===== src/rtl/hazard_ctrl_pkg.sv =====
// hazard_ctrl_pkg: shared pipeline definitions for the five-stage core.
//   REG_W      - register-number width
//   NOP        - instruction encoding inserted by a flush
//   hz_state_t - hazard controller memory-wait FSM states
package hazard_ctrl_pkg;

    localparam int REG_W = 5;
    localparam logic [31:0] NOP = 32'd0;

    typedef enum logic {
        RUN  = 1'b0,
        WAIT = 1'b1
    } hz_state_t;

endpackage


===== src/rtl/hazard_ctrl.sv =====
// hazard_ctrl: stall/flush sequencing for PC, IF_ID, ID_EX and EX_MEM.
// Fixed priority: memory wait > load-use > delay-slot annul.
// Ports:
//   clk, reset                  clock, async active-high reset
//   id_rs1/id_rs2, id_use_rs*   sources read by the ID instruction
//   ex_rd, ex_load              destination / load flag of the EX instruction
//   id_annul_ds                 ID branch annuls its delay slot
//   mem_access, mem_ready       MEM stage data-memory handshake
//   pc_en                       PC/nPC load enable
//   ifid_*/idex_*/exmem_stall   pipeline register hold / flush controls
//   mem_abort                   one-cycle pulse when a wait times out
//   mem_err                     sticky timeout flag
//   stall_cnt                   saturating count of cycles with pc_en low
module hazard_ctrl
    import hazard_ctrl_pkg::*;
#(
    parameter int MEM_TIMEOUT = 16,
    parameter int CNT_W       = 16
) (
    input  logic             clk,
    input  logic             reset,
    input  logic [REG_W-1:0] id_rs1,
    input  logic [REG_W-1:0] id_rs2,
    input  logic             id_use_rs1,
    input  logic             id_use_rs2,
    input  logic [REG_W-1:0] ex_rd,
    input  logic             ex_load,
    input  logic             id_annul_ds,
    input  logic             mem_access,
    input  logic             mem_ready,
    output logic             pc_en,
    output logic             ifid_stall,
    output logic             ifid_flush,
    output logic             idex_stall,
    output logic             idex_flush,
    output logic             exmem_stall,
    output logic             mem_abort,
    output logic             mem_err,
    output logic [CNT_W-1:0] stall_cnt
);

    // wait_cnt never exceeds MEM_TIMEOUT-1
    localparam int WCW = (MEM_TIMEOUT > 2) ? $clog2(MEM_TIMEOUT) : 1;
    localparam logic [WCW-1:0] TMO_LAST = WCW'(MEM_TIMEOUT - 1);

    hz_state_t      state, state_nxt;
    logic [WCW-1:0] wait_cnt, wait_cnt_nxt;
    logic           lu, mw, tmo;

    // register 0 is hardwired, so it never creates a dependency
    assign lu = ex_load && (ex_rd != '0) &&
                ((id_use_rs1 && (id_rs1 == ex_rd)) ||
                 (id_use_rs2 && (id_rs2 == ex_rd)));

    // on the timeout cycle the stall is dropped so the pipeline advances
    assign tmo = (state == WAIT) && (wait_cnt == TMO_LAST);
    assign mw  = mem_access && !mem_ready && !tmo;

    // priority-resolved pipeline controls
    always_comb begin
        pc_en       = 1'b1;
        ifid_stall  = 1'b0;
        ifid_flush  = 1'b0;
        idex_stall  = 1'b0;
        idex_flush  = 1'b0;
        exmem_stall = 1'b0;
        if (mw) begin
            pc_en       = 1'b0;
            ifid_stall  = 1'b1;
            idex_stall  = 1'b1;
            exmem_stall = 1'b1;
        end else if (lu) begin
            pc_en      = 1'b0;
            ifid_stall = 1'b1;
            idex_flush = 1'b1;
        end else if (id_annul_ds) begin
            ifid_flush = 1'b1;
        end
    end

    // memory-wait FSM: next state and abort pulse
    always_comb begin
        state_nxt    = state;
        wait_cnt_nxt = wait_cnt;
        mem_abort    = 1'b0;
        case (state)
            RUN: begin
                wait_cnt_nxt = '0;
                if (mw) begin
                    state_nxt    = WAIT;
                    wait_cnt_nxt = WCW'(1);
                end
            end
            WAIT: begin
                if (mem_ready) begin
                    state_nxt    = RUN;
                    wait_cnt_nxt = '0;
                end else if (tmo) begin
                    state_nxt    = RUN;
                    wait_cnt_nxt = '0;
                    mem_abort    = 1'b1;
                end else begin
                    wait_cnt_nxt = wait_cnt + WCW'(1);
                end
            end
            default: begin
                state_nxt    = RUN;
                wait_cnt_nxt = '0;
            end
        endcase
    end

    always_ff @(posedge clk or posedge reset) begin
        if (reset) begin
            state    <= RUN;
            wait_cnt <= '0;
        end else begin
            state    <= state_nxt;
            wait_cnt <= wait_cnt_nxt;
        end
    end

    always_ff @(posedge clk or posedge reset) begin
        if (reset) begin
            mem_err <= 1'b0;
        end else if (mem_abort) begin
            mem_err <= 1'b1;
        end
    end

    always_ff @(posedge clk or posedge reset) begin
        if (reset) begin
            stall_cnt <= '0;
        end else if (!pc_en && (stall_cnt != '1)) begin
            stall_cnt <= stall_cnt + CNT_W'(1);
        end
    end

endmodule


===== config.mk =====
export PLATFORM = ihp-sg13g2
export DESIGN_NAME = hazard_ctrl
export DESIGN_NICKNAME = d
export VERILOG_FILES = /design/src/rtl/hazard_ctrl_pkg.sv /design/src/rtl/hazard_ctrl.sv
export SDC_FILE = /design/constraint.sdc
export NUM_CORES = 1
export LEC_CHECK = 0
export ABC_AREA = 1
export ABC_CLOCK_PERIOD_IN_PS = 4900
export BUFFER_PORTS_ARGS = -buffer_cell sg13g2_buf_2
export CELL_PAD_IN_SITES_DETAIL_PLACEMENT = 0
export CELL_PAD_IN_SITES_GLOBAL_PLACEMENT = 2
export CORE_ASPECT_RATIO = 0.6
export CORE_MARGIN = 22
export CORE_UTILIZATION = 34
export DETAILED_ROUTE_END_ITERATION = 12
export GPL_ROUTABILITY_DRIVEN = 0
export PLACE_DENSITY_LB_ADDON = 0.3
export SLEW_MARGIN = 10
export SYNTH_ARGS = -nofsm -noshare
export SYNTH_HDL_FRONTEND = slang
export SYNTH_SLANG_ARGS = --single-unit

===== constraint.sdc =====
create_clock -name clk -period 4.9 [get_ports clk]
set_clock_uncertainty 0.05 [all_clocks]
set_input_delay 0.49 -clock clk [delete_from_list [all_inputs] [get_ports clk]]
set_output_delay 0.49 -clock clk [all_outputs]
set_load 0.02 [all_outputs]

# After elaboration in Yosys (flattened, before gate mapping)
# Index checks and enable logic that the tools add are counted.
# totals
regBits	22
latch_bits	0
ramBits	0
mem_bits_ro	0
input_bits	23
out_inout_bits	24
word_cells	43
mem_count	0
# classes
n_addsub	2
n_mul	0
div_mod_pow	0
magnitude_cmp	0
eq_ne	4
n_shift	0
muxes	19
bitwise_logic	1
reduce_logical	13
# ops
operator	n
adder 16 x 1 -> 16 bit (second input constant)	1
inequality test 16 bit (second input constant)	1
two-way mux 1 bit	15
equality test 5 bit	2
logical AND 1 bit	8
two-way mux 4 bit	2
one-hot mux 4 bit (2 select lines)	1
nonzero test 5 bit	1
adder 4 x 1 -> 4 bit (second input constant)	1
equality test 4 bit (second input constant)	1
logical NOT 1 bit	3
one-hot mux 1 bit (2 select lines)	1
logical OR 1 bit	1
NOT 1 bit	1

# Depth between registers and ports, before layout
# Gate-level depths: netlist (run 1).
# logic_depth
depth_word	8
ltp_mapped	12
mapped_depth_nobuf	11

# Worst setup path before layout (run 1)
# Ideal clock, no wire load.
# synth_timing
path_type	input -> output
startpoint	input ex_rd[1]
endpoint	output ifid_flush
arrival_time_ns	1.357
required_ns	4.360
setup_slack_ns	3.003
stages	9
n_path_buf	1
path_cell_list	inv_1 nor2_1 nor4_1 nand4_1 nand2_1 nand3b_1 nand2_2 buf_2 nor2b_1
# synth_via
elab_chain_len	6
word_cells_on_any_way	10
classes_between	eq/ne: 2; mux: 2; reduce/logical: 6
# synth_lines
element	line_no	source
from (decl)	hazard_ctrl.sv:26	input logic [REG_W-1:0] ex_rd,
equality test 5 bit (on tied branches)	hazard_ctrl.sv:52, hazard_ctrl.sv:53	
logical AND 1 bit (on tied branches)	hazard_ctrl.sv:52, hazard_ctrl.sv:53	
logical OR 1 bit	hazard_ctrl.sv:52	((id_use_rs1 && (id_rs1 == ex_rd)) ||
logical AND 1 bit (*)	hazard_ctrl.sv:51	assign lu = ex_load && (ex_rd != '0) &&
two-way mux 1 bit (*)	hazard_ctrl.sv:72	end else if (lu) begin
two-way mux 1 bit (*)	hazard_ctrl.sv:67	if (mw) begin
to (decl)	hazard_ctrl.sv:33	output logic ifid_flush,
# Mark *: on every way between the ends. The rest lies on a longest branch, timed or not.

# Final worst setup path (run 1)
# layout_timing
startpoint	register stall_cnt[0]
endpoint	register stall_cnt[3]
# layout_via
elab_chain_len	2
word_cells_on_any_way	3
classes_between	add/sub: 1; eq/ne: 1; reduce/logical: 1
# layout_lines
element	line_no	source
from (decl)	hazard_ctrl.sv:39	output logic [CNT_W-1:0] stall_cnt
from (signal assigned)	hazard_ctrl.sv:135	stall_cnt <= stall_cnt + CNT_W'(1);
branches (longest 2 deep; another with adder 16 x 1 -> 16 bit)	--	
# Parallel ways; which one is timed is not known.
# A chain may end at the register's enable or synchronous reset.

==> impl_results.md, run 1 <==
- Worst Hold Depth: 1
- Synth area leader: dfrbpq_1
- Hold Fails Final Rpt: 0
- WL/cell: ~24 um
- WP buf/inv: 1
- Reg power frac: between 60% and 70%
- Ys Warns: 1
- Sw frac: ~22%
- Drt drc: 0
- Clock Latency Late Sink: about 190 ps
- WP data required: slightly below 5000 ps
- Clock power share: between 10% and 20%
- Antenna violations before repair: 0
- Vias in the first global route: approximately 1300
- Setup TNS: 0 ps
- Fin area: between 2000 and 3000 um^2
- Critical Path End Type: flop
- Tap Cells: 0
- Post-Route WL: about 5400 um
- Core ar.: 6500 um^2
- Final global-route overflow total: 0
- Post-CTS Resized: 0
- Hold Path Class: reg2reg
- WP depth: 11
- Hpwl dp: 4430 um
- Post-route ant nets: 0
- Power Density: about 150 nW/um^2
- Critical path class: reg2reg
- Die area: about 17000 um^2
- Clk Tree Root Cell: buf_4
- Pint: 336 uW
- Post-CTS setup buffers: 0
- Final net count: ~250
- H-tree levels: 2
- Mapped Nets: between 150 and 200
- Setup crit start: stall_cnt[0]$_DFFE_PP0P_
- Initial core utilization: roughly 37%
- Yosys cell types: 22
- Cell area after synthesis: roughly 2400 um^2
- Fmax: roughly 460 MHz
- Mean Syn Cell Area: about 14 um^2
- Peak VDD IR: 0.00314 V
- Clk buf depth: 2
- First-pass GRT wire length: 8290 um
- CTS tree: built
- Post-CTS Hold Fix Bufs: 0
- RSZ-0062 raised after global routing: false
- CP Launch Type: flop
- Die Height: between 100 and 150 um
- Min-Delay Startpoint: wait_cnt[0]$_DFF_PP0_
- Most frequent cells in the layout: buf_2 (46), nand3_1 (34), inv_1 (23), nand2_1 (23), dfrbpq_1 (22)
- Fin. max-slew vios: 0
- Arr. time, crit path: ~2200 ps
- Crit share post-route: 43.9%
- CTS clk-pin slew, worst paths: 50 ps
- Num rows: 16
- Seq cells post-synth: 22
- Critical path's top delay family: simple AND/OR/NAND/NOR gates
- CP max stage cell: nand4_1
- Worst rel slew slack: between 80% and 90%
- Vias post-DR: 1236
- Register area share after synthesis: 45.3%
- First-pass DRT Iterations: 4
- R2R cell count: 11
- Status: completed
- Max-fanout violation count: 0
- Most common cell after layout, fill and taps aside: buf_2
- Die Wd: about 150 um
- Syn Inst Count: 166
- Slowest stage delay, CP: 270 ps
- Gate power share: ~17%
- Synth area leaders: dfrbpq_1 (45%), nand3_1 (13%), nand2_1 (7.0%)
- Crit-path max FO: 8
- Port bufs: 46
- Area post-placement: around 2800 um^2
- Crit-path cells: nand2_2 -> nor3_2 -> nand4_1 -> nor3_2 -> nand4_1 -> nor2_1 -> nand3_1 -> nand2_2 -> buf_1 -> nand3_1 -> nand2_1
- ANT cells: 0
- # setup viols final: 0
- Yosys top cell area share: between 40% and 50%
- FF-to-FF Start: stall_cnt[0]$_DFFE_PP0P_
- CTS sink cnt: 22
- Synth-to-layout area growth: 21.2%
- Post-DR vias/cell: approximately 5.5
- Num CTS Buffers: 5
- Largest net degree at the start of global routing: 9
- Minimum clock period: about 2200 ps
- IO Count: 47
- Gr usage total: 4.51%
- Slew @ Worst Pin: roughly 280 ps
- Number of DRC markers in iteration 0: 62
- Max-cap viol count: 0
- Pleak: roughly 0.24 uW
- Switch Pwr: 94.8 uW
- Ratio of cells with drive above 1 in the final layout: between 20% and 30%
routing by layer:
metal | GRT usage [%] | share of wire [%] | vias to the layer above | routed length [um]
Metal3 | 7.79 | 47 | 2 | 2510
Metal2 | 10.6 | 53 | 561 | 2840
Metal4 | 0 | 0.34 | 0 | 18
Metal5 | 0 | 0 | - | 0
Metal1 | - | - | 673 | -
metrics by stage:
step | setup slack (ps) | utilization, % | hold slack [ps] | total power [uW] | instances
floorplan | 3000 | - | 219 | 325 | 166
global placement | 2760 | 43.1 | 229 | 355 | 216
detailed placement | 2750 | 43.1 | 245 | 355 | 216
CTS | 2740 | 44.4 | 259 | 435 | 223
global route | 2490 | 44.4 | 276 | 450 | 223
finish | 2750 | 44.4 | 258 | 431 | 223
logic make-up after synthesis:
logic type             synth area share [%]
AO/OA/AOI/OAI                          5.41
XOR/XNOR                               8.54
buffers and inverters                  7.39
flip-flops                             45.3
AND/OR/NAND/NOR                        33.4
worst reg2reg max path, delay by kind of cell, from the launching register on:
kind,cells,stage delay (ps)
simple gates,10,1550
flops,1,240
buf+inv,1,190
power by group through the flow:
stage | Combinational [uW] | Clock, uW | Sequential [uW]
2_1_floorplan | 37.0 | 0 | 288
3_3_place_gp | 74.1 | 0 | 281
3_5_place_dp | 73.7 | 0 | 281
4_1_cts | 74.1 | 82.8 | 278
5_1_grt | 81.4 | 88.9 | 280
6_report | 73.0 | 80.2 | 278
area by class of cell:
class,instances,area (um^2)
Sequential cell,22,1080
Inverter,21,114
Fill cell,424,3620
Timing Repair Buffer,55,483
Clock buffer,5,72.6
Clock inverter,2,10.9
Multi-Input combinational cell,118,1130
final timing paths:
path / endpoint / slack (ps)
worst max-delay path: stall_cnt[3]$_DFFE_PP0P_ / 2750
worst min-delay path: wait_cnt[0]$_DFF_PP0_ / 260
worst max register to register: stall_cnt[3]$_DFFE_PP0P_ / 2750
worst min register to register: wait_cnt[0]$_DFF_PP0_ / 260
max in group asynchronous: stall_cnt[4]$_DFFE_PP0P_ / 3770
min in group asynchronous: state$_DFF_PP0_ / 550
cell usage after synthesis (all sizes together):
library cell / n
xnor2: 9
or2: 1
nand3: 34
a21oi: 6
nor2b: 7
nor4: 2
nand3b: 1
dfrbpq: 22
nor3: 5
buf: 5
a22oi: 1
nor2: 11
o21ai: 7
nand4: 3
inv: 21
nand2: 26
xor2: 5
flip-flops by register name, indices dropped and copies added, names as in the netlist:
signal and count:
mem_err 1, stall_cnt 16, wait_cnt 4, state 1
(Power assumes the default switching activity.)
==> run 2, diff against run 1 <==
--- a/config.mk
+++ b/config.mk
@@ -6,13 +6,13 @@
 export NUM_CORES = 1
 export LEC_CHECK = 0
 export ABC_AREA = 1
-export ABC_CLOCK_PERIOD_IN_PS = 4900
+export ABC_CLOCK_PERIOD_IN_PS = 2200
 export BUFFER_PORTS_ARGS = -buffer_cell sg13g2_buf_2
 export CELL_PAD_IN_SITES_DETAIL_PLACEMENT = 0
 export CELL_PAD_IN_SITES_GLOBAL_PLACEMENT = 2
 export CORE_ASPECT_RATIO = 0.6
 export CORE_MARGIN = 22
-export CORE_UTILIZATION = 34
+export CORE_UTILIZATION = 31
 export DETAILED_ROUTE_END_ITERATION = 12
 export GPL_ROUTABILITY_DRIVEN = 0
 export PLACE_DENSITY_LB_ADDON = 0.3
==> constraint.sdc (replaced) <==
create_clock -name clk -period 2.2 [get_ports clk]
set_clock_uncertainty 0.05 [all_clocks]
set_input_delay 0.22 -clock clk [delete_from_list [all_inputs] [get_ports clk]]
set_output_delay 0.22 -clock clk [all_outputs]
set_load 0.02 [all_outputs]
==> impl_results.md, run 2 (same netlist as run 1, synthesis figures left out) <==
- Critical path class: reg2reg (unchanged)
- Die area: 17600 um^2 (was 16500 um^2)
- Clk Tree Root Cell: buf_4 (unchanged)
- Peak VDD IR: 0.00367 V (was 0.00314 V)
- Gr usage total: 4.45% (was 4.51%)
- Crit-path max FO: 8 (unchanged)
- Num CTS Buffers: 5 (unchanged)
- Fin. max-slew vios: 0 (unchanged)
- H-tree levels: 2 (unchanged)
- Most frequent cells in the layout: buf_2 (48), nand3_1 (34), inv_1 (23), nand2_1 (23), dfrbpq_1 (22) (was buf_2 (46), nand3_1 (34), inv_1 (23), nand2_1 (23), dfrbpq_1 (22))
- Crit share post-route: 88.9% (was 43.9%)
- Clk buf depth: 2 (unchanged)
- CTS clk-pin slew, worst paths: 50 ps (about the same)
- Post-route ant nets: 0 (unchanged)
- Port bufs: 46 (unchanged)
- Core ar.: 7250 um^2 (was 6500 um^2)
- Slew @ Worst Pin: 237 ps (was 283 ps)
- Max-fanout violation count: 0 (unchanged)
- Ratio of cells with drive above 1 in the final layout: 26.8% (was 25.6%)
- Gate power share: 17.1% (was 16.9%)
- Number of DRC markers in iteration 0: 41 (was 62)
- Most common cell after layout, fill and taps aside: buf_2 (unchanged)
- Final global-route overflow total: 0 (unchanged)
- Clock Latency Late Sink: 190 ps (about the same)
- Die Height: 112 um (was 109 um)
- Final core utilization: 40.1% (was 44.4%)
- Fmax: 511 MHz (was 465 MHz)
- Critical Path End Type: flop (unchanged)
- First-pass DRT Iterations: 4 (unchanged)
- Setup TNS: 0 ps (unchanged)
- CTS tree: built (unchanged)
- Tap Cells: 0 (unchanged)
- Metal2 WL: 2820 um (was 2840 um)
- IO Count: 47 (unchanged)
- WL Metal4: 69 um (was 18 um)
- Top reg by flops: stall_cnt (unchanged)
- Antenna violations before repair: 0 (unchanged)
- Synth-to-layout area growth: 22.0% (was 21.2%)
- ANT cells: 0 (unchanged)
- Largest net degree at the start of global routing: 9 (unchanged)
- Die Wd: 157 um (was 152 um)
- Vias post-DR: 1252 (was 1236)
- CTS sink cnt: 22 (unchanged)
- Reg power frac: 64.4% (was 64.5%)
- Switch Pwr: 215 uW (was 94.8 uW)
- Drt drc: 0 (unchanged)
- Largest regs: stall_cnt (16), wait_cnt (4) (unchanged)
- Sw frac: 22.3% (was 22.0%)
- Post-Route WL: 5510 um (was 5370 um)
- Max-cap viol count: 0 (unchanged)
- Hold Fails Final Rpt: 0 (unchanged)
- Power Density: 332 nW/um^2 (was 149 nW/um^2)
- Hold Path Class: in2reg (was reg2reg)
- Worst rel slew slack: 90.5% (was 88.7%)
- Post-DR vias/cell: 5.59 (was 5.54)
- Hpwl dp: 4610 um (was 4430 um)
- WP data required: 2220 ps (was 4930 ps)
- Arr. time, crit path: 1980 ps (was 2180 ps)
- WL/cell: 24.6 um (was 24.1 um)
- Pint: 748 uW (was 336 uW)
- Status: completed (unchanged)
- Final net count: 247 (was 246)
- Initial core utilization: 32.8% (was 36.6%)
- Clock power share: 18.5% (was 18.6%)
- CP Launch Type: flop (unchanged)
- Vias in the first global route: 1360 (was 1329)
- Num rows: 17 (was 16)
- Minimum clock period: 1960 ps (was 2150 ps)
- Metal3 wire len: 2620 um (was 2510 um)
- Post-CTS Hold Fix Bufs: 0 (unchanged)
- Max reg flops: 16 (unchanged)
- Fill count: 482 (was 424)
- Pleak: 0.280 uW (was 0.235 uW)
- RSZ-0062 raised after global routing: false (unchanged)
- # setup viols final: 0 (unchanged)
- First-pass GRT wire length: 8550 um (was 8290 um)
-- run 2: final cells by class --
type | count | area [um^2] | share of cell area, %
Timing Repair Buffer | 56 | 501 | 17.2
Multi-Input combinational cell | 118 | 1130 | 38.8
Sequential cell | 22 | 1080 | 37.1
Clock buffer | 5 | 72.6 | 2.50
Clock inverter | 2 | 10.9 | 0.375
Inverter | 21 | 114 | 3.94
-- run 2: power by group through the flow --
| stage | combinational [uW] | clock [uW] | sequential [uW] |
|---|---|---|---|
| 4_1_cts | 169 | 186 | 620 |
| 2_1_floorplan | 82.4 | 0 | 641 |
| 5_1_grt | 182 | 203 | 624 |
| 6_report | 165 | 178 | 621 |
| 3_5_place_dp | 168 | 0 | 628 |
| 3_3_place_gp | 167 | 0 | 625 |
-- run 2: metal layers --
layer	global-route usage [%]	part of all wire, %
Metal2	10.1	51
Metal3	7.95	48
Metal4	0	1.3
Metal5	0	0.054
-- run 2: critical path, stage by stage, from the launching register on --
cell and delay (ps):
dfrbpq_1 250, nand2_2 100, nor3_2 160, nand4_1 240, nor3_2 130, nand4_1 230, nor2_1 130, nand3_1 150
nand2_2 130, buf_2 150, nand3_1 80, nand2_1 40
-- run 2: through the flow --
stage          hold WS, ps  power, uW  cell area, um^2  cells  setup WS [ps]
2_1_floorplan          219        723             2380    166            444
3_3_place_gp           230        793             2800    215            321
3_5_place_dp           241        795             2800    215            201
4_1_cts                171        975             2880    222            181
5_1_grt                189       1010             2900    224           20.7
6_report               184        964             2900    224            244
-- run 2: final timing paths --
path                                     startpoint                   endpoint  slack [ps]  cells after the start
max in group asynchronous                     reset  stall_cnt[14]$_DFFE_PP0P_        1460                      3
min in group asynchronous                     reset      wait_cnt[2]$_DFF_PP0_         330                      2
hold reg to reg               wait_cnt[3]$_DFF_PP0_      wait_cnt[3]$_DFF_PP0_         250                      2
setup / recovery           stall_cnt[0]$_DFFE_PP0P_  stall_cnt[10]$_DFFE_PP0P_         240                     11
setup reg to reg           stall_cnt[0]$_DFFE_PP0P_  stall_cnt[10]$_DFFE_PP0P_         240                     11
hold / removal                           mem_access      wait_cnt[0]$_DFF_PP0_         180                      3
-- run 2: what timing repair did --
action | 4_1_cts | 5_1_grt
endpoints found under the setup margin | 0 | 3
gates resized for setup | 0 | 0
setup buffers | 0 | 2
==> run 3, diff against run 2 <==
--- a/config.mk
+++ b/config.mk
@@ -15,7 +15,7 @@
 export CORE_UTILIZATION = 31
 export DETAILED_ROUTE_END_ITERATION = 12
 export GPL_ROUTABILITY_DRIVEN = 0
-export PLACE_DENSITY_LB_ADDON = 0.3
+export PLACE_DENSITY = 0.77
 export SLEW_MARGIN = 10
 export SYNTH_ARGS = -nofsm -noshare
 export SYNTH_HDL_FRONTEND = slang
==> impl_results.md, run 3 (same netlist as run 1, synthesis figures left out) <==
- Status: completed (unchanged)
- Metal2 WL: 3080 um (was 2820 um)
- Pleak: 0.282 uW (was 0.280 uW)
- RSZ-0062 raised after global routing: false (unchanged)
- Largest net degree at the start of global routing: 9 (unchanged)
- Max-fanout violation count: 0 (unchanged)
- Peak VDD IR: 0.00278 V (was 0.00367 V)
- Die Wd: 157 um (unchanged)
- Ratio of cells with drive above 1 in the final layout: 25.9% (was 26.8%)
- Fin. max-slew vios: 0 (unchanged)
- Fill count: 471 (was 482)
- IO Count: 47 (unchanged)
- Sequential cell area: 1080 um^2 (unchanged)
- Dpl cells: 217 (was 215)
- Drt drc: 0 (unchanged)
- Critical Path End Type: flop (unchanged)
- Tap Cells: 0 (unchanged)
- First-pass GRT wire length: 8220 um (was 8550 um)
- Fmax: 513 MHz (was 511 MHz)
- WL/cell: 24.0 um (was 24.6 um)
- Minimum clock period: 1950 ps (was 1960 ps)
- Most common cell after layout, fill and taps aside: buf_2 (unchanged)
- Setup TNS: 0 ps (unchanged)
- H-tree levels: 2 (unchanged)
- Number of DRC markers in iteration 0: 42 (was 41)
- Arr. time, crit path: 1970 ps (was 1980 ps)
- Most frequent cells in the layout: buf_2 (47), nand3_1 (34), inv_1 (23), nand2_1 (23), dfrbpq_1 (22) (was buf_2 (48), nand3_1 (34), inv_1 (23), nand2_1 (23), dfrbpq_1 (22))
- Worst rel slew slack: 90.9% (was 90.5%)
- Largest regs: stall_cnt (16), wait_cnt (4) (unchanged)
- Clk Tree Root Cell: buf_4 (unchanged)
- Hold WS: 189 ps (was 184 ps)
- WP data required: 2230 ps (was 2220 ps)
- Multi-input logic area: 1130 um^2 (unchanged)
- Antenna violations before repair: 0 (unchanged)
- Hold Path Class: in2reg (unchanged)
- Post-CTS Resized: 0 (unchanged)
- Final core utilization: 39.9% (was 40.1%)
- Vias post-DR: 1266 (was 1252)
- Die area: 17600 um^2 (unchanged)
- Crit share post-route: 88.6% (was 88.9%)
- Critical path class: reg2reg (unchanged)
- Final net count: 247 (unchanged)
- Die Height: 112 um (unchanged)
- CP Launch Type: flop (unchanged)
- Post-DR vias/cell: 5.65 (was 5.59)
- Metal3 wire len: 2240 um (was 2620 um)
- Post-Route WL: 5390 um (was 5510 um)
- Post-route ant nets: 0 (unchanged)
- ANT cells: 0 (unchanged)
- Top layer in use: Metal4 (was Metal5)
- Synth-to-layout area growth: 21.6% (was 22.0%)
- Max reg flops: 16 (unchanged)
- CTS sink cnt: 22 (unchanged)
- WL Metal4: 65 um (was 69 um)
- Core ar.: 7250 um^2 (unchanged)
- Post-CTS Hold Fix Bufs: 0 (unchanged)
- Power Density: 331 nW/um^2 (was 332 nW/um^2)
- Gr usage total: 4.24% (was 4.45%)
- Hold Fails Final Rpt: 0 (unchanged)
- Port bufs: 46 (unchanged)
- Final global-route overflow total: 0 (unchanged)
- Slew @ Worst Pin: 227 ps (was 237 ps)
- Max-cap viol count: 0 (unchanged)
- Post-CTS setup buffers: 0 (unchanged)
- Crit-path max FO: 8 (unchanged)
- Layout Cells excl Fill: 224 (unchanged)
- First-pass DRT Iterations: 4 (unchanged)
- CTS clk-pin slew, worst paths: 40 ps (was 50 ps)
- Num CTS Buffers: 5 (unchanged)
- Clk buf depth: 2 (unchanged)
- # setup viols final: 0 (unchanged)
- Num rows: 17 (unchanged)
- CTS tree: built (unchanged)
- Top reg by flops: stall_cnt (unchanged)
- Initial core utilization: 32.8% (unchanged)
- Hpwl dp: 4560 um (was 4610 um)
- Vias in the first global route: 1291 (was 1360)
- Clock Latency Late Sink: 190 ps (about the same)
[run 3: path summary, 6_finish.rpt]
check                                         start                         to  slack, ps  cells after the start
hold / removal                           mem_access      wait_cnt[0]$_DFF_PP0_        190                      3
min in group asynchronous                     reset      wait_cnt[3]$_DFF_PP0_        330                      2
max in group asynchronous                     reset   stall_cnt[3]$_DFFE_PP0P_       1310                      4
setup reg to reg           stall_cnt[0]$_DFFE_PP0P_  stall_cnt[12]$_DFFE_PP0P_        250                     11
setup / recovery           stall_cnt[0]$_DFFE_PP0P_  stall_cnt[12]$_DFFE_PP0P_        250                     11
hold reg to reg               wait_cnt[3]$_DFF_PP0_      wait_cnt[3]$_DFF_PP0_        240                      2
[run 3: where the power goes]
group / internal [uW] / switching, uW
Combinational: 71.4 / 92.6
Clock: 86.5 / 88.3
Sequential: 591 / 28.9
Total: 749 / 210
[run 3: through the flow]
stage          setup WS, ps  cell area [um^2]  power (uW)
6_report                252              2890         959
5_1_grt                 105              2890        1000
4_1_cts                 258              2890         972
3_5_place_dp            275              2810         795
3_3_place_gp            348              2810         792
2_1_floorplan           444              2380         723
[run 3: worst max-delay path, cell delays in order, from the launching register on]
cell      delay [ps]
dfrbpq_1         240
nand2_2          100
nor3_2           170
nand4_1          250
nor3_2           200
nand4_1          160
buf_1            120
nor3_2           110
nand3_1          130
buf_1            160
nand3_1           80
nand2_1           60
[run 3: area by class of cell]
type | instances | area share, %
Sequential cell | 22 | 37.2
Multi-Input combinational cell | 118 | 38.9
Inverter | 21 | 3.95
Timing Repair Buffer | 56 | 17.0
Clock inverter | 2 | 0.376
Clock buffer | 5 | 2.51
[run 3: layer usage]
| layer | GRT usage, % | up-vias |
|---|---|---|
| Metal5 | 0 | - |
| Metal4 | 0 | 0 |
| Metal3 | 6.47 | 18 |
| Metal2 | 11.0 | 569 |
| Metal1 | - | 679 |
